**config.mk**
```make
export PLATFORM = asap7
export DESIGN_NAME = vga_scan_driver
export DESIGN_NICKNAME = d
export VERILOG_FILES = /design/src/rtl/vga_scan_driver.sv
export SDC_FILE = /design/constraint.sdc
export NUM_CORES = 1
export LEC_CHECK = 0
export ABC_AREA = 1
export BUFFER_PORTS_ARGS = -buffer_cell BUFx2_ASAP7_75t_R
export CAP_MARGIN = 20
export CORE_ASPECT_RATIO = 0.8
export CORE_MARGIN = 2
export CORE_UTILIZATION = 55
export CORNER = BC
export DETAILED_ROUTE_END_ITERATION = 10
export PLACE_DENSITY = 0.89
export RECOVER_POWER = 50
export SLEW_MARGIN = 5
export SYNTH_ARGS = -nofsm -noshare
export SYNTH_HDL_FRONTEND = slang
export SYNTH_SLANG_ARGS = --single-unit
```
**constraint.sdc**
```tcl
# times in ps, capacitances in fF
create_clock -name clk -period 300 [get_ports clk]
set_input_delay 15 -clock clk [delete_from_list [all_inputs] [get_ports clk]]
set_output_delay 15 -clock clk [all_outputs]
set_load 3 [all_outputs]
```
**src/rtl/vga_scan_driver.sv**
```systemverilog
// VGA raster generator: issues pixel requests to the raytracer, realigns the
// returned colour with delayed sync, then quantises to 2 bits/channel with optional dither.
module vga_scan_driver #(
    parameter int H_ACTIVE   = 640,
    parameter int H_FP       = 16,
    parameter int H_SYNC     = 96,
    parameter int H_BP       = 48,
    parameter int V_ACTIVE   = 480,
    parameter int V_FP       = 10,
    parameter int V_SYNC     = 2,
    parameter int V_BP       = 33,
    parameter int RT_LATENCY = 1,
    parameter int DITHER     = 1
) (
    input  logic       clk,
    input  logic       rst_n,
    output logic [9:0] pixel_x,
    output logic [9:0] pixel_y,
    output logic       pixel_valid,
    output logic       frame_start,
    input  logic [7:0] rgb_r,
    input  logic [7:0] rgb_g,
    input  logic [7:0] rgb_b,
    output logic [1:0] vga_r,
    output logic [1:0] vga_g,
    output logic [1:0] vga_b,
    output logic       vga_hsync,
    output logic       vga_vsync
);
    localparam int H_TOTAL = H_ACTIVE + H_FP + H_SYNC + H_BP;
    localparam int V_TOTAL = V_ACTIVE + V_FP + V_SYNC + V_BP;

    localparam logic [9:0] H_LAST     = 10'(H_TOTAL - 1);
    localparam logic [9:0] V_LAST     = 10'(V_TOTAL - 1);
    localparam logic [9:0] H_ACT      = 10'(H_ACTIVE);
    localparam logic [9:0] V_ACT      = 10'(V_ACTIVE);
    localparam logic [9:0] HS_START   = 10'(H_ACTIVE + H_FP);
    localparam logic [9:0] HS_END     = 10'(H_ACTIVE + H_FP + H_SYNC);
    localparam logic [9:0] VS_START   = 10'(V_ACTIVE + V_FP);
    localparam logic [9:0] VS_END     = 10'(V_ACTIVE + V_FP + V_SYNC);

    typedef struct packed {
        logic vld;
        logic hs;
        logic vs;
        logic x0;
        logic y0;
    } align_t;

    localparam align_t ALIGN_RST = '{vld: 1'b0, hs: 1'b1, vs: 1'b1, x0: 1'b0, y0: 1'b0};

    logic [9:0] r_h_cnt;
    logic [9:0] r_v_cnt;
    logic       w_h_last;
    logic       w_v_last;

    assign w_h_last = (r_h_cnt == H_LAST);
    assign w_v_last = (r_v_cnt == V_LAST);

    always_ff @(posedge clk or negedge rst_n) begin
        if (!rst_n) begin
            r_h_cnt <= '0;
            r_v_cnt <= '0;
        end else begin
            r_h_cnt <= w_h_last ? 10'd0 : r_h_cnt + 10'd1;
            if (w_h_last)
                r_v_cnt <= w_v_last ? 10'd0 : r_v_cnt + 10'd1;
        end
    end

    // Stage 0: request registers and raw (undelayed) sync levels.
    logic [9:0] r_px;
    logic [9:0] r_py;
    logic       r_pv;
    logic       r_fs;
    logic       r_hs;
    logic       r_vs;

    always_ff @(posedge clk or negedge rst_n) begin
        if (!rst_n) begin
            r_px <= '0;
            r_py <= '0;
            r_pv <= 1'b0;
            r_fs <= 1'b0;
            r_hs <= 1'b1;
            r_vs <= 1'b1;
        end else begin
            r_px <= r_h_cnt;
            r_py <= r_v_cnt;
            r_pv <= (r_h_cnt < H_ACT) && (r_v_cnt < V_ACT);
            r_fs <= (r_h_cnt == 10'd0) && (r_v_cnt == 10'd0);
            r_hs <= !((r_h_cnt >= HS_START) && (r_h_cnt < HS_END));
            r_vs <= !((r_v_cnt >= VS_START) && (r_v_cnt < VS_END));
        end
    end

    assign pixel_x     = r_px;
    assign pixel_y     = r_py;
    assign pixel_valid = r_pv;
    assign frame_start = r_fs;

    align_t w_stg0;
    align_t w_stgl;

    assign w_stg0 = '{vld: r_pv, hs: r_hs, vs: r_vs, x0: r_px[0], y0: r_py[0]};

    // Delay line matching the raytracer latency so stage L lines up with rgb_*.
    generate
        if (RT_LATENCY == 0) begin : g_nopipe
            assign w_stgl = w_stg0;
        end else begin : g_pipe
            align_t [RT_LATENCY-1:0] r_pipe;

            always_ff @(posedge clk or negedge rst_n) begin
                if (!rst_n) begin
                    for (int i = 0; i < RT_LATENCY; i++)
                        r_pipe[i] <= ALIGN_RST;
                end else begin
                    r_pipe[0] <= w_stg0;
                    for (int i = 1; i < RT_LATENCY; i++)
                        r_pipe[i] <= r_pipe[i-1];
                end
            end

            assign w_stgl = r_pipe[RT_LATENCY-1];
        end
    endgenerate

    function automatic logic [1:0] quant(input logic [7:0] c, input logic [5:0] d);
        logic [8:0] s;
        s = {1'b0, c} + {3'b000, d};
        return s[8] ? 2'd3 : s[7:6];
    endfunction

    logic [5:0] w_dith;

    always_comb begin
        w_dith = 6'd0;
        if (DITHER != 0) begin
            case ({w_stgl.y0, w_stgl.x0})
                2'b00:   w_dith = 6'd0;
                2'b01:   w_dith = 6'd32;
                2'b10:   w_dith = 6'd48;
                default: w_dith = 6'd16;
            endcase
        end
    end

    logic [1:0] w_qr;
    logic [1:0] w_qg;
    logic [1:0] w_qb;

    assign w_qr = quant(rgb_r, w_dith);
    assign w_qg = quant(rgb_g, w_dith);
    assign w_qb = quant(rgb_b, w_dith);

    logic [1:0] r_vga_r;
    logic [1:0] r_vga_g;
    logic [1:0] r_vga_b;
    logic       r_vga_hs;
    logic       r_vga_vs;

    // Blanking is forced black regardless of what the core returns.
    always_ff @(posedge clk or negedge rst_n) begin
        if (!rst_n) begin
            r_vga_r  <= '0;
            r_vga_g  <= '0;
            r_vga_b  <= '0;
            r_vga_hs <= 1'b1;
            r_vga_vs <= 1'b1;
        end else begin
            r_vga_r  <= w_stgl.vld ? w_qr : 2'd0;
            r_vga_g  <= w_stgl.vld ? w_qg : 2'd0;
            r_vga_b  <= w_stgl.vld ? w_qb : 2'd0;
            r_vga_hs <= w_stgl.hs;
            r_vga_vs <= w_stgl.vs;
        end
    end

    assign vga_r     = r_vga_r;
    assign vga_g     = r_vga_g;
    assign vga_b     = r_vga_b;
    assign vga_hsync = r_vga_hs;
    assign vga_vsync = r_vga_vs;

endmodule

```
**asap7_excerpts/config.mk**
```make
# Some lines of asap7/config.mk
# The design's config.mk overrides what is set with ?=.
export DONT_USE_CELLS          = *x1p*_ASAP7* *xp*_ASAP7*
export DONT_USE_CELLS          += SDF* ICG*
export IO_PLACER_H             ?= M4
export IO_PLACER_V             ?= M5
export MIN_ROUTING_LAYER       ?= M2
export MIN_CLK_ROUTING_LAYER   ?= M4
export MAX_ROUTING_LAYER       ?= M7
```
**asap7_excerpts/tech.lef**
```lef
# Some lines of asap7/lef/asap7_tech_1x_201209.lef
LAYER M1
  TYPE ROUTING ;
  DIRECTION VERTICAL ;
  PITCH 0.036 ;
  WIDTH 0.018 ;
END M1
LAYER M2
  TYPE ROUTING ;
  DIRECTION HORIZONTAL ;
  WIDTH 0.018 ;
  PITCH 0.045 0.036 ;
END M2
LAYER M3
  TYPE ROUTING ;
  DIRECTION VERTICAL ;
  PITCH 0.036 ;
  WIDTH 0.018 ;
END M3
LAYER M4
  TYPE ROUTING ;
  DIRECTION HORIZONTAL ;
  PITCH 0.048 ;
  WIDTH 0.024 ;
END M4
LAYER M5
  TYPE ROUTING ;
  DIRECTION VERTICAL ;
  PITCH 0.048 ;
  WIDTH 0.024 ;
END M5
LAYER M6
  TYPE ROUTING ;
  DIRECTION HORIZONTAL ;
  PITCH 0.064 ;
  WIDTH 0.032 ;
END M6
LAYER M7
  TYPE ROUTING ;
  DIRECTION VERTICAL ;
  PITCH 0.064 ;
  WIDTH 0.032 ;
  TYPE ROUTING ;
  DIRECTION VERTICAL ;
END M7
# Some lines of asap7/lef/asap7sc7p5t_28_R_1x_220121a.lef
SITE asap7sc7p5t
  CLASS CORE ;
  SIZE 0.054 BY 0.270 ;
END asap7sc7p5t
```
**asap7_excerpts/setRC.tcl**
```tcl
# Some lines of asap7/setRC.tcl
# Resistance in kohm and capacitance in fF, per um of wire. Final timing uses extracted values instead.
set_layer_rc -layer M2 -resistance 4.62311E-02 -capacitance 1.84542E-01
set_layer_rc -layer M3 -resistance 3.63251E-02 -capacitance 1.53955E-01
set_layer_rc -layer M4 -resistance 2.03083E-02 -capacitance 1.89434E-01
set_layer_rc -layer M5 -resistance 1.93005E-02 -capacitance 1.71593E-01
set_layer_rc -layer M6 -resistance 1.18619E-02 -capacitance 1.76146E-01
set_layer_rc -layer M7 -resistance 1.25311E-02 -capacitance 1.47030E-01
set_wire_rc -signal -resistance 3.23151E-02 -capacitance 1.73323E-01
set_wire_rc -clock -resistance 5.13971E-02 -capacitance 1.44549E-01
```
**asap7_excerpts/cells.lib**
```liberty
/* Excerpt of the cell library that the flow read, with its values unchanged. It holds, for a
   selection of cell families, the type with the most instances after synthesis of the first run. It
   also covers part of the worst setup path after layout of the first run. Some of that path's arcs
   have their delay table, in full. Further tables are examples, with their first few index points
   only. All files have the units and conditions of the first. Other cells, attributes and tables
   are omitted. */
/* asap7/lib/NLDM/asap7sc7p5t_INVBUF_RVT_FF_nldm_220122.lib.gz */
library (asap7sc7p5t_INVBUF_RVT_FF_nldm_211120) {
  delay_model : table_lookup;
  capacitive_load_unit (1,ff);
  leakage_power_unit : "1pW";
  time_unit : "1ps";
  voltage_unit : "1V";
  nom_temperature : 0;
  nom_voltage : 0.77;
  operating_conditions (PVT_0P77V_0C) {
    process : 1;
    temperature : 0;
    voltage : 0.77;
  }
  cell (INVx1_ASAP7_75t_R) {
    area : 0.04374;
    leakage_power () {
      value : 32.6162;
    }
    pin (Y) {
      direction : output;
      function : "!A";
    }
    pin (A) {
      direction : input;
      capacitance : 0.683716;
      rise_capacitance : 0.683678;
      fall_capacitance : 0.683716;
    }
  }
}
/* asap7/lib/NLDM/asap7sc7p5t_SIMPLE_RVT_FF_nldm_211120.lib.gz */
library (asap7sc7p5t_SIMPLE_RVT_FF_nldm_250407) {
  lu_table_template (delay_template_7x7) {
    variable_1 : input_net_transition;
    variable_2 : total_output_net_capacitance;
  }
  cell (NAND3x2_ASAP7_75t_R) {
    area : 0.2916;
    pin (Y) {
      direction : output;
      function : "(!A) + (!B) + (!C)";
      timing () {
        related_pin : "A";
        timing_sense : negative_unate;
        timing_type : combinational;
        cell_rise (delay_template_7x7) {
          index_1 ("5, 10, 20, 40, 80, 160, 320");
          index_2 ("1.44, 2.88, 5.76, 11.52, 23.04, 46.08, 92.16");
          values ( \
            "7.392, 9.57676, 13.6905, 21.5681, 37.0275, 67.7513, 129.097", \
            "8.98486, 11.1313, 15.2641, 23.216, 38.7518, 69.5128, 130.896", \
            "11.4915, 14.1875, 18.5609, 26.5269, 42.152, 73.013, 134.404", \
            "15.1197, 18.5901, 24.2868, 33.3329, 49.006, 79.9478, 141.451", \
            "20.6419, 25.1216, 32.5925, 44.3889, 62.7977, 93.9274, 155.492", \
            "29.4331, 35.2642, 44.9796, 60.3432, 84.5317, 121.562, 183.823", \
            "43.946, 51.5119, 64.055, 84.3568, 116.005, 164.605, 239.102" \
          );
        }
      }
    }
    pin (A) {
      direction : input;
      capacitance : 2.8911;
      rise_capacitance : 2.88096;
      fall_capacitance : 2.8911;
    }
    pin (B) {
      direction : input;
      capacitance : 2.82094;
      rise_capacitance : 2.82094;
      fall_capacitance : 2.73117;
    }
    pin (C) {
      direction : input;
      capacitance : 2.6173;
      rise_capacitance : 2.6173;
      fall_capacitance : 2.52003;
    }
  }
  cell (NOR2x1_ASAP7_75t_R) {
    area : 0.08748;
    cell_leakage_power : 45.8729;
    leakage_power () {
      value : 45.8729;
    }
    pin (Y) {
      direction : output;
      function : "(!A * !B)";
    }
    pin (A) {
      direction : input;
      capacitance : 1.08944;
      rise_capacitance : 1.05275;
      fall_capacitance : 1.08944;
    }
    pin (B) {
      direction : input;
      capacitance : 1.10419;
      rise_capacitance : 1.10419;
      fall_capacitance : 1.10223;
    }
  }
  cell (NOR2x2_ASAP7_75t_R) {
    area : 0.1458;
    pin (Y) {
      direction : output;
      function : "(!A * !B)";
      timing () {
        related_pin : "B";
        timing_sense : negative_unate;
        timing_type : combinational;
        cell_fall (delay_template_7x7) {
          index_1 ("5, 10, 20, 40, 80, 160, 320");
          index_2 ("1.44, 2.88, 5.76, 11.52, 23.04, 46.08, 92.16");
          values ( \
            "5.86813, 7.70801, 11.1926, 17.9782, 31.4243, 58.2218, 111.784", \
            "7.20706, 9.18673, 12.7118, 19.545, 33.0224, 59.8424, 113.377", \
            "8.93499, 11.553, 15.7468, 22.679, 36.2024, 63.0602, 116.682", \
            "11.2469, 14.6501, 20.1329, 28.7236, 42.6161, 69.531, 123.135", \
            "14.3224, 18.793, 26.023, 37.358, 54.6758, 82.4575, 136.105", \
            "18.4472, 24.3319, 33.7411, 48.7668, 71.5415, 106.529, 162.142", \
            "23.7494, 31.6237, 44.0818, 63.6772, 93.9787, 140.067, 210.148" \
          );
        }
      }
    }
    pin (A) {
      direction : input;
      capacitance : 2.10831;
      rise_capacitance : 2.03878;
      fall_capacitance : 2.10831;
    }
    pin (B) {
      direction : input;
      capacitance : 2.22658;
      rise_capacitance : 2.22658;
      fall_capacitance : 2.22236;
    }
  }
}
/* asap7/lib/NLDM/asap7sc7p5t_SEQ_RVT_FF_nldm_220123.lib */
library (asap7sc7p5t_SEQ_RVT_FF_nldm_220123) {
  lu_table_template (delay_template_7x7) {
    variable_1 : input_net_transition;
    variable_2 : total_output_net_capacitance;
  }
  power_lut_template (passive_power_template_7x1) {
    variable_1 : input_transition_time;
  }
  cell (DFFASRHQNx1_ASAP7_75t_R) {
    area : 0.37908;
    leakage_power () {
      value : 190.671;
    }
    pin (QN) {
      direction : output;
      function : "IQN";
      timing () {
        related_pin : "CLK";
        timing_sense : non_unate;
        timing_type : rising_edge;
        cell_rise (delay_template_7x7) {
          index_1 ("5, 10, 20, 40, 80, 160, 320");
          index_2 ("0.72, 1.44, 2.88, 5.76, 11.52, 23.04, 46.08");
          values ( \
            "36.9439, 40.4758, 46.3054, 55.9834, 72.4464, 103.23, 163.707", \
            "38.459, 42.001, 47.8334, 57.5094, 74.0094, 104.727, 165.441", \
            "41.1668, 44.7092, 50.5411, 60.2201, 76.7139, 107.432, 168.159", \
            "45.1073, 48.6359, 54.4694, 64.1477, 80.6348, 111.372, 172.001", \
            "50.24, 53.786, 59.6159, 69.2883, 85.7843, 116.456, 177.253", \
            "56.9003, 60.432, 66.263, 75.9417, 92.3965, 123.158, 183.723", \
            "64.9872, 68.507, 74.3301, 83.9773, 100.474, 131.281, 191.669" \
          );
        }
      }
    }
    pin (CLK) {
      direction : input;
      capacitance : 0.503152;
      rise_capacitance : 0.503152;
      fall_capacitance : 0.502958;
      internal_power () {
        when : "(!D * !RESETN * !SETN * !QN)";
        rise_power (passive_power_template_7x1) {
          index_1 ("5, 10");
          values ( \
            "0.3345, 0.32966" \
          );
        }
      }
    }
    pin (D) {
      direction : input;
      capacitance : 0.623429;
      rise_capacitance : 0.623429;
      fall_capacitance : 0.620511;
    }
    pin (RESETN) {
      direction : input;
      capacitance : 0.802909;
      rise_capacitance : 0.802909;
      fall_capacitance : 0.800303;
    }
    pin (SETN) {
      direction : input;
      capacitance : 1.16446;
      rise_capacitance : 1.16211;
      fall_capacitance : 1.16446;
    }
    ff (IQN,IQNN) {
      clear : "!SETN";
      clocked_on : "CLK";
      next_state : "!D";
      preset : "!RESETN";
    }
  }
}
```
# Cells and area after synthesis of the first run, for the excerpt's cell types
[synth_cells_by_type] lib_cell="INVx1" count=60 total_area_um2=2.624
[synth_cells_by_type] lib_cell="DFFASRHQNx1" count=57 total_area_um2=21.608
[synth_cells_by_type] lib_cell="NOR2x1" count=17 total_area_um2=1.487
[synth_cells_by_type] lib_cell="NOR2x2" count=8 total_area_um2=1.166
[synth_cells_by_type] lib_cell="NAND3x2" count=1 total_area_um2=0.292
[synth_cells_by_type] lib_cell="types not in the excerpt (26)" count=95 total_area_um2=10.848
[synth_cells_by_type] lib_cell="all cells" count=238 total_area_um2=38.025

# Cell delays on the worst setup path of the routed design of the first run
# With extracted wires. A load is pins plus wire; the timer also models wire resistance, so a delay can differ from the table's value at that load.
[layout_launch] kind="register to register" launch_clk_at_ps=44.1
[layout_path_arcs] lib_cell="DFFASRHQNx1" pins="CLK to QN" edges="rise to rise" wire_delay_in_ps=0.0 input_slew_ps=21.4 fanout=5 output_load_fF=5.85 arc_delay_ps=60.4
[layout_path_arcs] lib_cell="NOR2x2" pins="B to Y" edges="rise to fall" wire_delay_in_ps=0.7 input_slew_ps=45.3 fanout=3 output_load_fF=6.99 arc_delay_ps=22.2
[layout_path_arcs] lib_cell="NAND3x2" pins="A to Y" edges="fall to rise" wire_delay_in_ps=1.2 input_slew_ps=29.7 fanout=3 output_load_fF=4.46 arc_delay_ps=18.8
[layout_path_arcs] lib_cell="NOR2x2" pins="A to Y" edges="rise to fall" wire_delay_in_ps=0.6 input_slew_ps=29.2 fanout=9 output_load_fF=12.30 arc_delay_ps=26.3
[layout_path_arcs] lib_cell="NAND2x2" pins="B to Y" edges="fall to rise" wire_delay_in_ps=2.5 input_slew_ps=40.9 fanout=3 output_load_fF=3.78 arc_delay_ps=19.0
[layout_path_arcs] lib_cell="NOR2x1" pins="B to Y" edges="rise to fall" wire_delay_in_ps=0.2 input_slew_ps=22.4 fanout=1 output_load_fF=1.26 arc_delay_ps=11.1
[layout_path_arcs] lib_cell="AOI21x1" pins="B to Y" edges="fall to rise" wire_delay_in_ps=0.0 input_slew_ps=12.2 fanout=1 output_load_fF=0.71 arc_delay_ps=9.5
[layout_capture] arrival_time_ps=216.8 t_required_ps=329.4 setup_slack_ps=112.6

==> results.rst, run 1 <==
.. list-table::
   :header-rows: 1

   * - Metric
     - Value
   * - Netlist Area Pre-Place
     - 38.0 µm²
   * - Max Cap Violations
     - 0
   * - Kind of launch point of the worst setup path
     - register
   * - Cell accounting for the most synthesized area
     - DFFASRHQNx1_ASAP7_75t_R
   * - CP Data Required Time
     - 329 ps
   * - Number of pins exceeding their max-slew limit in the final report
     - 0
   * - Global placement routability congestion
     - 0.532
   * - Relative contribution of the clock network to total power
     - 0.497
   * - Count of standard-cell rows
     - 26
   * - Number of global-route vias before repair
     - 2213
   * - Number of CTS-inserted buffers
     - 9
   * - Compound-gate portion of the synthesized area
     - 0.0855
   * - Top cell type's share of synthesized area
     - 0.568
   * - Via density per instance
     - 5.37
   * - Final Critical Period
     - 187 ps
   * - Detailed placer's ending HPWL
     - 500 µm
   * - Aggregate routed wire length
     - 635 µm
   * - Horiz. Die Dim
     - 13.3 µm
   * - Delay of the slowest cell on the worst path
     - 60 ps
   * - Maximum number of pins on one net before global-route repair
     - 39
   * - Ports placed on the boundary
     - 56
   * - Clock insertion delay at the later pin of the skew report
     - 44 ps
   * - Leakage
     - 22.0 nW
   * - Number of buffers and inverters on the critical path
     - 0
   * - Rel. slew slack
     - 0.555
   * - Core region area
     - 64.8 µm²
   * - Dominant combinational cell family by area after synthesis
     - simple AND/OR/NAND/NOR gates
   * - Die outline area
     - 152 µm²
   * - Top FF cell, synth
     - DFFASRHQNx1_ASAP7_75t_R
   * - Post-CTS Repair Setup Buffers
     - 0
   * - Fraction of layout instances using a drive strength above 1
     - 0.313
   * - Pwr per Cell Area
     - 9100 nW/µm²
   * - Final Cell Area
     - 47.7 µm²
   * - Maximum operating frequency
     - 5340 MHz
   * - Post-synthesis sequential area ratio
     - 0.568
   * - Die H
     - 11.4 µm
   * - Detailed-routing iteration count for the pre-antenna-repair pass
     - 3
   * - Fraction of power consumed by sequential logic
     - 0.429
   * - Avg Synthesized Cell Area
     - 0.160 µm²
   * - Internal Power
     - 313 µW
   * - Fillers
     - 304
   * - GRT Total Usage
     - 0.0540
   * - Number of input and output port buffers inserted
     - 43
   * - Post-synthesis xor/xnor area fraction
     - 0.0472
   * - RSZ-0062 raised after global routing
     - no
   * - Area Growth Syn to Fin
     - 25.5%
   * - Result of the run
     - finished clean
   * - Largest voltage drop on the vdd net
     - 2.17 mV
   * - Worst path setup slack after routing
     - 113 ps
   * - Endpoint kind of the worst setup timing path
     - register
   * - Switching power as a share of total power
     - 0.279
   * - Proportion of register bits with asynchronous set or reset after synthesis
     - 1.00
   * - Sum of routed wire segments on M2
     - 241 µm
   * - Antenna violation net count after detailed routing
     - 0
   * - Min Hold Slack
     - 0.0245 ps
   * - Initial core utilization
     - 0.587
   * - Combinational power share
     - 0.075
   * - Largest buffer count on any clock path
     - 2
   * - Type of the tightest min-delay check
     - primary input to asynchronous set/reset pin
   * - Number of hold violations in the final report
     - 0
   * - CTS tree
     - built
   * - Area contributors post-synth
     - DFFASRHQNx1_ASAP7_75t_R (57%), INVx1_ASAP7_75t_R (6.9%), OAI21x1_ASAP7_75t_R (4.3%), NOR2x1_ASAP7_75t_R (3.9%), XOR2x2_ASAP7_75t_R (3.8%)
   * - NumNets Final
     - 389
   * - Antenna diodes
     - 0
   * - DRC viols
     - 0
   * - Ordered cell list for the critical path
     - NOR2x2 -> NAND3x2 -> NOR2x2 -> NAND2x2 -> NOR2x1 -> AOI21x1
   * - Number of warnings printed during yosys synthesis
     - 1
   * - Instance count of the mapped netlist
     - 238
   * - Final number of setup-violating endpoints
     - 0
   * - Family with the most delay on the worst path
     - simple AND/OR/NAND/NOR gates
   * - Standard cell area after detailed placement
     - 44.9 µm²
   * - Simple-Gate Fraction of Synth Area
     - 0.199
   * - Htree depth
     - 3
   * - Category of the most critical setup path
     - register to register
   * - Sum of negative setup slack
     - 0 ps
   * - Actual slew at the worst max-slew pin
     - 142 ps
   * - Number of sinks handled by clock tree synthesis
     - 57
   * - Adder-cell area share of the yosys netlist
     - 0.0104
   * - Most common cell on crit path
     - NOR2x2_ASAP7_75t_R
   * - Worst slack after detailed placement
     - 122 ps
   * - Number of DRC violations after detailed-routing iteration 0
     - 44
   * - Global-route wire length before repair
     - 1060 µm
   * - Total net switching power
     - 121 µW
   * - Post-synthesis sequential element count
     - 57
   * - Data arrival time of the worst path
     - 217 ps
   * - Overall via count from detail_route
     - 2250
   * - Average wire per standard cell
     - 1.52 µm
   * - Number of distinct library cell variants in the gate-level netlist after synthesis
     - 31
   * - Total length of routed M3 wires
     - 322 µm
   * - Standard cell with the maximum stage delay on the critical path
     - DFFASRHQNx1_ASAP7_75t_R
   * - Root buffer selected by CTS
     - BUFx2_ASAP7_75t_R
   * - Final Cycle Share
     - 0.625
   * - Uppermost signal routing layer after detailed routing
     - M5
   * - Clock-pin transition on the worst setup and hold timing paths
     - 21 ps
   * - Sum of M4 wire segment lengths after detailed routing
     - 55 µm
   * - Max Clock Skew
     - 3.87 ps
   * - Crit-path max FO
     - 9
   * - Overflow after GRT
     - 0
==> area by class of cell <==
class,count,area (µm²),area share
clock inverters,1,0.0875,0.00183
inverters,66,3.00,0.0630
flip-flops and latches,57,21.6,0.453
clock buffers,14,1.53,0.0321
multi-input cells,111,13.0,0.273
well taps,52,1.52,0.0318
tie cells,57,2.49,0.0523
repair buffers,61,4.45,0.0932
==> power groups by stage <==
stage,Sequential [mW],Combinational [mW],Clock [mW]
CTS,0.186,0.0320,0.217
global placement,0.192,0.0267,0
finish,0.186,0.0324,0.216
global route,0.186,0.0346,0.229
detailed placement,0.192,0.0272,0
floorplan,0.192,0.0140,0
==> synthesized netlist by cell type (all sizes together), types with 4 or more instances <==
| cell | count |
|---|---|
| XOR2 | 11 |
| NAND2 | 20 |
| AND2 | 5 |
| AO21 | 4 |
| NOR2 | 25 |
| AND4 | 4 |
| DFFASRHQN | 57 |
| NAND3 | 5 |
| OAI21 | 14 |
| AOI21 | 7 |
| INV | 66 |
==> cell families after synthesis <==
logic type | Yosys count
other | 1
and+or+nand+nor | 68
adders and majority gates | 3
AOI/OAI and AO/OA | 29
xor gates and xnor gates | 11
DFF | 57
buffers and inverters | 69
==> cells in the final DEF, fill, tap and decap left out, types with 2 or more instances in the layout <==
| cell | n |
|---|---|
| BUFx2_ASAP7_75t_R | 70 |
| INVx1_ASAP7_75t_R | 62 |
| DFFASRHQNx1_ASAP7_75t_R | 57 |
| TIEHIx1_ASAP7_75t_R | 57 |
| NOR2x1_ASAP7_75t_R | 17 |
| NAND2x1_ASAP7_75t_R | 16 |
| OAI21x1_ASAP7_75t_R | 14 |
| XOR2x2_ASAP7_75t_R | 9 |
| NOR2x2_ASAP7_75t_R | 8 |
| AOI21x1_ASAP7_75t_R | 7 |
| AND2x2_ASAP7_75t_R | 5 |
| BUFx8_ASAP7_75t_R | 5 |
| NAND2x2_ASAP7_75t_R | 4 |
| AO21x1_ASAP7_75t_R | 4 |
| AND4x1_ASAP7_75t_R | 4 |
| NAND3x1_ASAP7_75t_R | 4 |
| MAJx2_ASAP7_75t_R | 3 |
| OA21x2_ASAP7_75t_R | 3 |
| AND3x1_ASAP7_75t_R | 3 |
| INVx2_ASAP7_75t_R | 2 |
| XOR2x1_ASAP7_75t_R | 2 |
| NOR3x1_ASAP7_75t_R | 2 |
==> repair_timing <==
item | 4_1_cts | 5_1_grt
endpoints found under the hold margin | 37 | 1
hold buffers | 16 | 1
gates resized for setup | 0 | 0
==> path summary, 6_finish.rpt <==
| path | from | to | slack, ps | cells past startpoint |
|---|---|---|---|---|
| max | r_h_cnt[0] | r_v_cnt[7] | 113 | 6 |
| min | rst_n | pixel_y[9] | 0.02 | 2 |
| max reg2reg | r_h_cnt[0] | r_v_cnt[7] | 113 | 6 |
| min reg2reg | r_vs | g_pipe.r_pipe[2] | 28 | 1 |
| max in group asynchronous | rst_n | pixel_x[4] | 229 | 3 |
| min in group clk | rgb_b[6] | vga_b[0] | 3 | 5 |
==> registers in the layout (all words and copies together), names as in the netlist <==
name	flops
vga_b	2
vga_g	2
g_pipe.r_pipe	5
vga_r	2
frame_start	1
r_v_cnt	10
vga_hsync	1
pixel_y	10
pixel_valid	1
r_vs	1
r_hs	1
r_h_cnt	10
pixel_x	10
vga_vsync	1
==> through the flow <==
step           total power [mW]  utilization  std cells
6_report                  0.434        0.736        419
5_1_grt                   0.449        0.736        419
4_1_cts                   0.435        0.736        418
3_5_place_dp              0.219        0.693        387
3_3_place_gp              0.219        0.693        387
2_1_floorplan             0.206            -        294
==> per-layer routing <==
metal,up-vias,GRT usage
M7,-,0
M3,117,0.105
M1,891,-
M6,0,0
M4,23,0.0270
M5,0,0.0168
M2,1219,0.116
No activity file was read; power rests on OpenSTA's default activity.
==> run 2, diff against run 1 <==
Clock period 300 ps to 175 ps, I/O delays scaled along.
==> results.rst, run 2 (same netlist as run 1, synthesis figures left out) <==
.. list-table::
   :header-rows: 1

   * - Metric
     - Value
   * - Crit-path max FO
     - 7
   * - Reg2Reg Launch Point
     - r_h_cnt[1]
   * - Internal Power
     - 444 µW
   * - Worst path setup slack after routing
     - 8.81 ps
   * - Relative contribution of the clock network to total power
     - 0.410
   * - Total Power
     - 641 µW
   * - Post-layout util
     - 0.756
   * - Maximum operating frequency
     - 6020 MHz
   * - Average wire per standard cell
     - 1.53 µm
   * - Post-cts sizing count
     - 0
   * - Via density per instance
     - 5.45
   * - Number of DRC violations after detailed-routing iteration 0
     - 75
   * - Min Hold Slack
     - 1.96 ps
   * - Number of hold violations in the final report
     - 0
   * - Initial core utilization
     - 0.587
   * - Delay of the slowest cell on the worst path
     - 50 ps
   * - Pwr per Cell Area
     - 13100 nW/µm²
   * - Ordered cell list for the critical path
     - NOR2x2 -> NAND3x2 -> NOR2x2 -> NAND2x2 -> NOR2x1 -> AOI21x1
   * - Sum of routed wire segments on M2
     - 248 µm
   * - GRT Total Usage
     - 0.0560
   * - Type of the tightest min-delay check
     - primary input to register
   * - Detailed-routing iteration count for the pre-antenna-repair pass
     - 3
   * - Number of global-route vias before repair
     - 2270
   * - Number of cells on the worst hold path
     - 4
   * - Overall via count from detail_route
     - 2389
   * - Most used cells in the layout excluding fill and tap cells
     - BUFx2_ASAP7_75t_R (77), INVx1_ASAP7_75t_R (60), DFFASRHQNx1_ASAP7_75t_R (57), TIEHIx1_ASAP7_75t_R (57), NOR2x1_ASAP7_75t_R (17)
   * - Fraction of layout instances using a drive strength above 1
     - 0.352
   * - Die outline area
     - 152 µm²
   * - DRC viols
     - 0
   * - Sum of negative setup slack
     - 0 ps
   * - Ports placed on the boundary
     - 56
   * - Count of standard-cell rows
     - 26
   * - NumNets Final
     - 411
   * - Number of pins exceeding their max-slew limit in the final report
     - 0
   * - Worst slack after detailed placement
     - 11.9 ps
   * - Antenna diodes
     - 0
   * - Post-layout instance count excluding filler cells
     - 438
   * - Endpoint of the worst hold path
     - vga_g[0]
   * - Switching power as a share of total power
     - 0.308
   * - Standard cell with the maximum stage delay on the critical path
     - DFFASRHQNx1_ASAP7_75t_R
   * - Total length of routed M3 wires
     - 338 µm
   * - Kind of launch point of the worst setup path
     - register
   * - CTS tree
     - built
   * - Most common cell after layout, fill and taps aside
     - BUFx2_ASAP7_75t_R
   * - Total net switching power
     - 197 µW
   * - Overflow after GRT
     - 0
   * - Combinational power share
     - 0.092
   * - Global-route wire length before repair
     - 1110 µm
   * - Category of the most critical setup path
     - register to register
   * - CP Data Required Time
     - 203 ps
   * - Maximum number of pins on one net before global-route repair
     - 22
   * - Max Clock Skew
     - 3.14 ps
   * - Final Critical Period
     - 166 ps
   * - Final Cell Area
     - 49.0 µm²
   * - Htree depth
     - 3
   * - Largest voltage drop on the vdd net
     - 4.55 mV
   * - Data arrival time of the worst path
     - 195 ps
   * - Detailed placer's ending HPWL
     - 539 µm
   * - Clock insertion delay at the later pin of the skew report
     - 43 ps
   * - Number of CTS-inserted buffers
     - 9
   * - Fraction of power consumed by sequential logic
     - 0.498
   * - Global placement routability congestion
     - 0.523
   * - Number of input and output port buffers inserted
     - 43
   * - Result of the run
     - finished clean
   * - Number of sinks handled by clock tree synthesis
     - 57
   * - Fillers
     - 291
   * - Endpoint kind of the worst setup timing path
     - register
   * - Actual slew at the worst max-slew pin
     - 72.6 ps
   * - Clock-pin transition on the worst setup and hold timing paths
     - 19 ps
   * - Antenna violation net count after detailed routing
     - 0
   * - Aggregate routed wire length
     - 670 µm
   * - Reg2reg path depth
     - 6
   * - Most common cell on crit path
     - NOR2x2_ASAP7_75t_R
   * - Standard cell area after detailed placement
     - 46.4 µm²
   * - Count of placed standard cells including taps
     - 404
   * - Core region area
     - 64.8 µm²
   * - Area Growth Syn to Fin
     - 28.9%
   * - Die H
     - 11.4 µm
   * - Final number of setup-violating endpoints
     - 0
   * - Leakage
     - 24.0 nW
   * - Rel. slew slack
     - 0.773
   * - Largest buffer count on any clock path
     - 2
   * - Sum of M4 wire segment lengths after detailed routing
     - 64 µm
   * - Max Cap Violations
     - 0
   * - Worst Min Path Start
     - rgb_g[5]
   * - Slack of the worst reg-to-reg path
     - 9 ps
   * - RSZ-0062 raised after global routing
     - no
   * - Reg2Reg Capture Point
     - r_v_cnt[7]
   * - Final Cycle Share
     - 0.950
   * - Root buffer selected by CTS
     - BUFx2_ASAP7_75t_R
   * - Horiz. Die Dim
     - 13.3 µm
[run 2: final cells by class]
cell class | count | area (µm²) | share of cell area
tie cells | 57 | 2.49 | 0.0509
well taps | 52 | 1.52 | 0.0309
inverters | 66 | 3.05 | 0.0622
clock inverters | 1 | 0.0729 | 0.00149
clock buffers | 11 | 0.904 | 0.0184
repair buffers | 83 | 6.34 | 0.129
flip-flops and latches | 57 | 21.6 | 0.441
multi-input cells | 111 | 13.0 | 0.266
[run 2: power by group through the flow]
stage / clock network [mW] / registers [mW] / logic (mW)
global route: 0.280 / 0.319 / 0.0626
detailed placement: 0 / 0.329 / 0.0484
CTS: 0.266 / 0.319 / 0.0580
floorplan: 0 / 0.329 / 0.0240
global placement: 0 / 0.329 / 0.0474
finish: 0.263 / 0.319 / 0.0590
[run 2: how the worst max path moves through the flow]
stage,from,to,cells after the start
finish,r_h_cnt[1],r_v_cnt[7],6
global route,r_h_cnt[1],r_v_cnt[7],6
CTS,r_h_cnt[5],r_v_cnt[7],7
detailed placement,r_h_cnt[5],r_v_cnt[7],7
global placement,r_h_cnt[5],r_v_cnt[7],7
floorplan,r_h_cnt[0],r_v_cnt[7],6
[run 2: worst max-delay path: cells and delay by family (launching register included)]
family           cells  cell delay, ps
AO/OA/AOI/OAI        1              10
flip-flops           1              50
AND/OR/NAND/NOR      5              87
[run 2: timing repair]
action                                 4_1_cts  5_1_grt
setup buffers                                0        1
endpoints found under the hold margin       25        2
setup endpoints to repair                    0        1
hold buffers                                19        2
[run 2: per-layer routing]
layer,track usage,share of wire,up-vias
M1,-,-,933
M2,0.125,0.37,1301
M3,0.108,0.50,133
M4,0.0234,0.096,22
M5,0.0168,0.028,0
M6,0,0,0
M7,0,0,-
==> run 3, diff against run 2 <==
Settings changed: ABC_AREA 1 to unset, CORE_UTILIZATION 55 to 40, PLACE_DENSITY 0.89 to 0.72.
==> results.rst, run 3 <==
.. list-table::
   :header-rows: 1

   * - Metric
     - Value
   * - Result of the run
     - complete, but fails checks
   * - Violated checks
     - negative setup slack
   * - Post-synthesis sequential element count
     - 57
   * - Sum of negative setup slack
     - -133 ps
   * - Number of warnings printed during yosys synthesis
     - 1
   * - Fillers
     - 426
   * - Largest buffer count on any clock path
     - 2
   * - Pwr per Cell Area
     - 15900 nW/µm²
   * - Via density per instance
     - 5.55
   * - Reg2reg path depth
     - 4
   * - Number of hold violations in the final report
     - 0
   * - Clock insertion delay at the later pin of the skew report
     - 44 ps
   * - Top FF cell, synth
     - DFFASRHQNx1_ASAP7_75t_R
   * - DRC viols
     - 0
   * - Endpoint kind of the worst setup timing path
     - register
   * - Worst path setup slack after routing
     - -19.5 ps
   * - Type of the tightest min-delay check
     - primary input to asynchronous set/reset pin
   * - Post-synthesis sequential area ratio
     - 0.611
   * - Global-route wire length before repair
     - 1050 µm
   * - Final Cycle Share
     - 1.11
   * - Die outline area
     - 180 µm²
   * - Antenna diodes
     - 0
   * - Leakage
     - 24.5 nW
   * - Number of input and output port buffers inserted
     - 43
   * - Proportion of register bits with asynchronous set or reset after synthesis
     - 1.00
   * - RSZ-0062 raised after global routing
     - yes
   * - Maximum operating frequency
     - 5140 MHz
   * - Standard cell area after detailed placement
     - 43.8 µm²
   * - Worst slack after detailed placement
     - -16.1 ps
   * - Data arrival time of the worst path
     - 234 ps
   * - Die H
     - 12.4 µm
   * - Final Cell Area
     - 47.6 µm²
   * - Number of sinks handled by clock tree synthesis
     - 57
   * - Critical Path Source
     - r_h_cnt[0]
   * - Min Hold Slack
     - 11.3 ps
   * - Total Power
     - 757 µW
   * - Total area of sequential cells
     - 21.6 µm²
   * - Final Critical Period
     - 194 ps
   * - Number of global-route vias before repair
     - 2186
   * - Max Clock Skew
     - 3.58 ps
   * - Ports placed on the boundary
     - 56
   * - Count of standard-cell rows
     - 30
   * - Area Growth Syn to Fin
     - 34.7%
   * - Category of the most critical setup path
     - register to register
   * - Most common cell after layout, fill and taps aside
     - BUFx2_ASAP7_75t_R
   * - Core region area
     - 84.4 µm²
   * - Reg2Reg Launch Point
     - r_h_cnt[0]
   * - Number of CTS-inserted buffers
     - 9
   * - Actual slew at the worst max-slew pin
     - 78.0 ps
   * - Detailed-routing iteration count for the pre-antenna-repair pass
     - 3
   * - Top cell type's share of synthesized area
     - 0.611
   * - Kind of launch point of the worst setup path
     - register
   * - Root buffer selected by CTS
     - BUFx2_ASAP7_75t_R
   * - CTS tree
     - built
   * - Avg Synthesized Cell Area
     - 0.163 µm²
   * - Total area of multi-input combinational cells
     - 10.4 µm²
   * - Crit-path max FO
     - 6
   * - Aggregate routed wire length
     - 638 µm
   * - Reg2Reg Capture Point
     - r_v_cnt[9]
   * - Overall via count from detail_route
     - 2396
   * - Netlist Area Pre-Place
     - 35.4 µm²
   * - Area contributors post-synth
     - DFFASRHQNx1_ASAP7_75t_R (61%), INVx1_ASAP7_75t_R (7.4%), XNOR2x2_ASAP7_75t_R (2.7%), OA211x2_ASAP7_75t_R (2.3%), OR5x1_ASAP7_75t_R (2.3%)
   * - Number of distinct library cell variants in the gate-level netlist after synthesis
     - 29
   * - Max Cap Violations
     - 0
   * - Htree depth
     - 3
   * - Clock-pin transition on the worst setup and hold timing paths
     - 21 ps
   * - Instance count of the mapped netlist
     - 217
   * - Number of DRC violations after detailed-routing iteration 0
     - 34
   * - CP Data Required Time
     - 215 ps
   * - Detailed placer's ending HPWL
     - 477 µm
   * - Average wire per standard cell
     - 1.48 µm
   * - Largest voltage drop on the vdd net
     - 6.12 mV
   * - GRT Total Usage
     - 0.0449
   * - Initial core utilization
     - 0.419
   * - Antenna violation net count after detailed routing
     - 0
   * - Most frequent cell after synthesis
     - INVx1_ASAP7_75t_R
   * - Number of pins exceeding their max-slew limit in the final report
     - 0
   * - Overflow after GRT
     - 0
   * - Most used cells in the layout excluding fill and tap cells
     - BUFx2_ASAP7_75t_R (78), INVx1_ASAP7_75t_R (60), DFFASRHQNx1_ASAP7_75t_R (57), TIEHIx1_ASAP7_75t_R (57), BUFx3_ASAP7_75t_R (22)
   * - Global placement routability congestion
     - 0.514
   * - NumNets Final
     - 394
   * - Horiz. Die Dim
     - 14.5 µm
   * - Commonest cells post-synth
     - INVx1_ASAP7_75t_R (60), DFFASRHQNx1_ASAP7_75t_R (57)
   * - Final number of setup-violating endpoints
     - 12
   * - Slack of the worst reg-to-reg path
     - -19 ps
   * - Fraction of layout instances using a drive strength above 1
     - 0.384
   * - Maximum number of pins on one net before global-route repair
     - 25
   * - Rel. slew slack
     - 0.756
   * - Cell accounting for the most synthesized area
     - DFFASRHQNx1_ASAP7_75t_R
run 3: changes by cell type after synthesis, sizes merged, moves of 7 or more:
cell	change
OA211	+7
NOR2	-25
NAND2	-16
XOR2	-10
XNOR2	+10
OR3	+8
OR4	+10
OAI21	-12
run 3: worst max-delay path by stage:
stage | to | slack (ps) | depth (start not counted)
after global placement | r_v_cnt[9] | -14 | 4
final | r_v_cnt[9] | -19 | 4
after CTS | r_v_cnt[2] | -17 | 5
after detailed placement | r_v_cnt[4] | -16 | 4
after global routing | r_v_cnt[9] | -24 | 4
after floorplan | r_v_cnt[9] | -26 | 5
run 3: per-layer routing:
metal  wire [µm]  vias to the layer above  global-route usage
M4            63                       30              0.0255
M2           240                     1293              0.0962
M7             0                        -                   0
M6             0                        0                   0
M5            27                        0              0.0121
M3           306                      149              0.0861
M1             -                      924                   -
run 3: what timing repair did:
action	4_1_cts	5_1_grt
pin swaps	7	6
hold endpoints to repair	36	7
setup buffers	3	3
endpoints found under the setup margin	12	14
hold buffers	19	4
gates resized for setup	0	2
run 3: logic make-up (layout without fill, tap and decap cells):
group	Yosys count	count (layout)	share of synthesized area
and+or+nand+nor	58	58	0.172
other	1	57	0.00124
buffers and inverters	68	167	0.0948
xor gates and xnor gates	11	11	0.0515
DFF	57	57	0.611
AOI/OAI and AO/OA	22	22	0.0689
run 3: per-stage QoR:
step,util,cells
finish,0.564,432
global placement,0.519,388
global route,0.564,432
detailed placement,0.519,388
CTS,0.558,425
floorplan,-,273
run 3: critical path: stages (launching register included):
cell	delay [ps]
DFFASRHQNx1_ASAP7_75t_R	45
OR5x1_ASAP7_75t_R	44
OR5x1_ASAP7_75t_R	44
OR4x1_ASAP7_75t_R	30
OA211x2_ASAP7_75t_R	27
run 3: cell type report:
type | instances | area share
Sequential cell | 57 | 0.454
Multi-Input combinational cell | 91 | 0.217
Timing Repair Buffer | 92 | 0.151
Inverter | 60 | 0.0551
Tie cell | 57 | 0.0524
Tap cell | 60 | 0.0367
Clock buffer | 14 | 0.0325
Clock inverter | 1 | 0.00153
run 3: where the power goes:
group | switching, mW | internal [mW]
clock network | 0.169 | 0.205
logic | 0.0363 | 0.0274
registers | 0.000761 | 0.318
total | 0.206 | 0.551
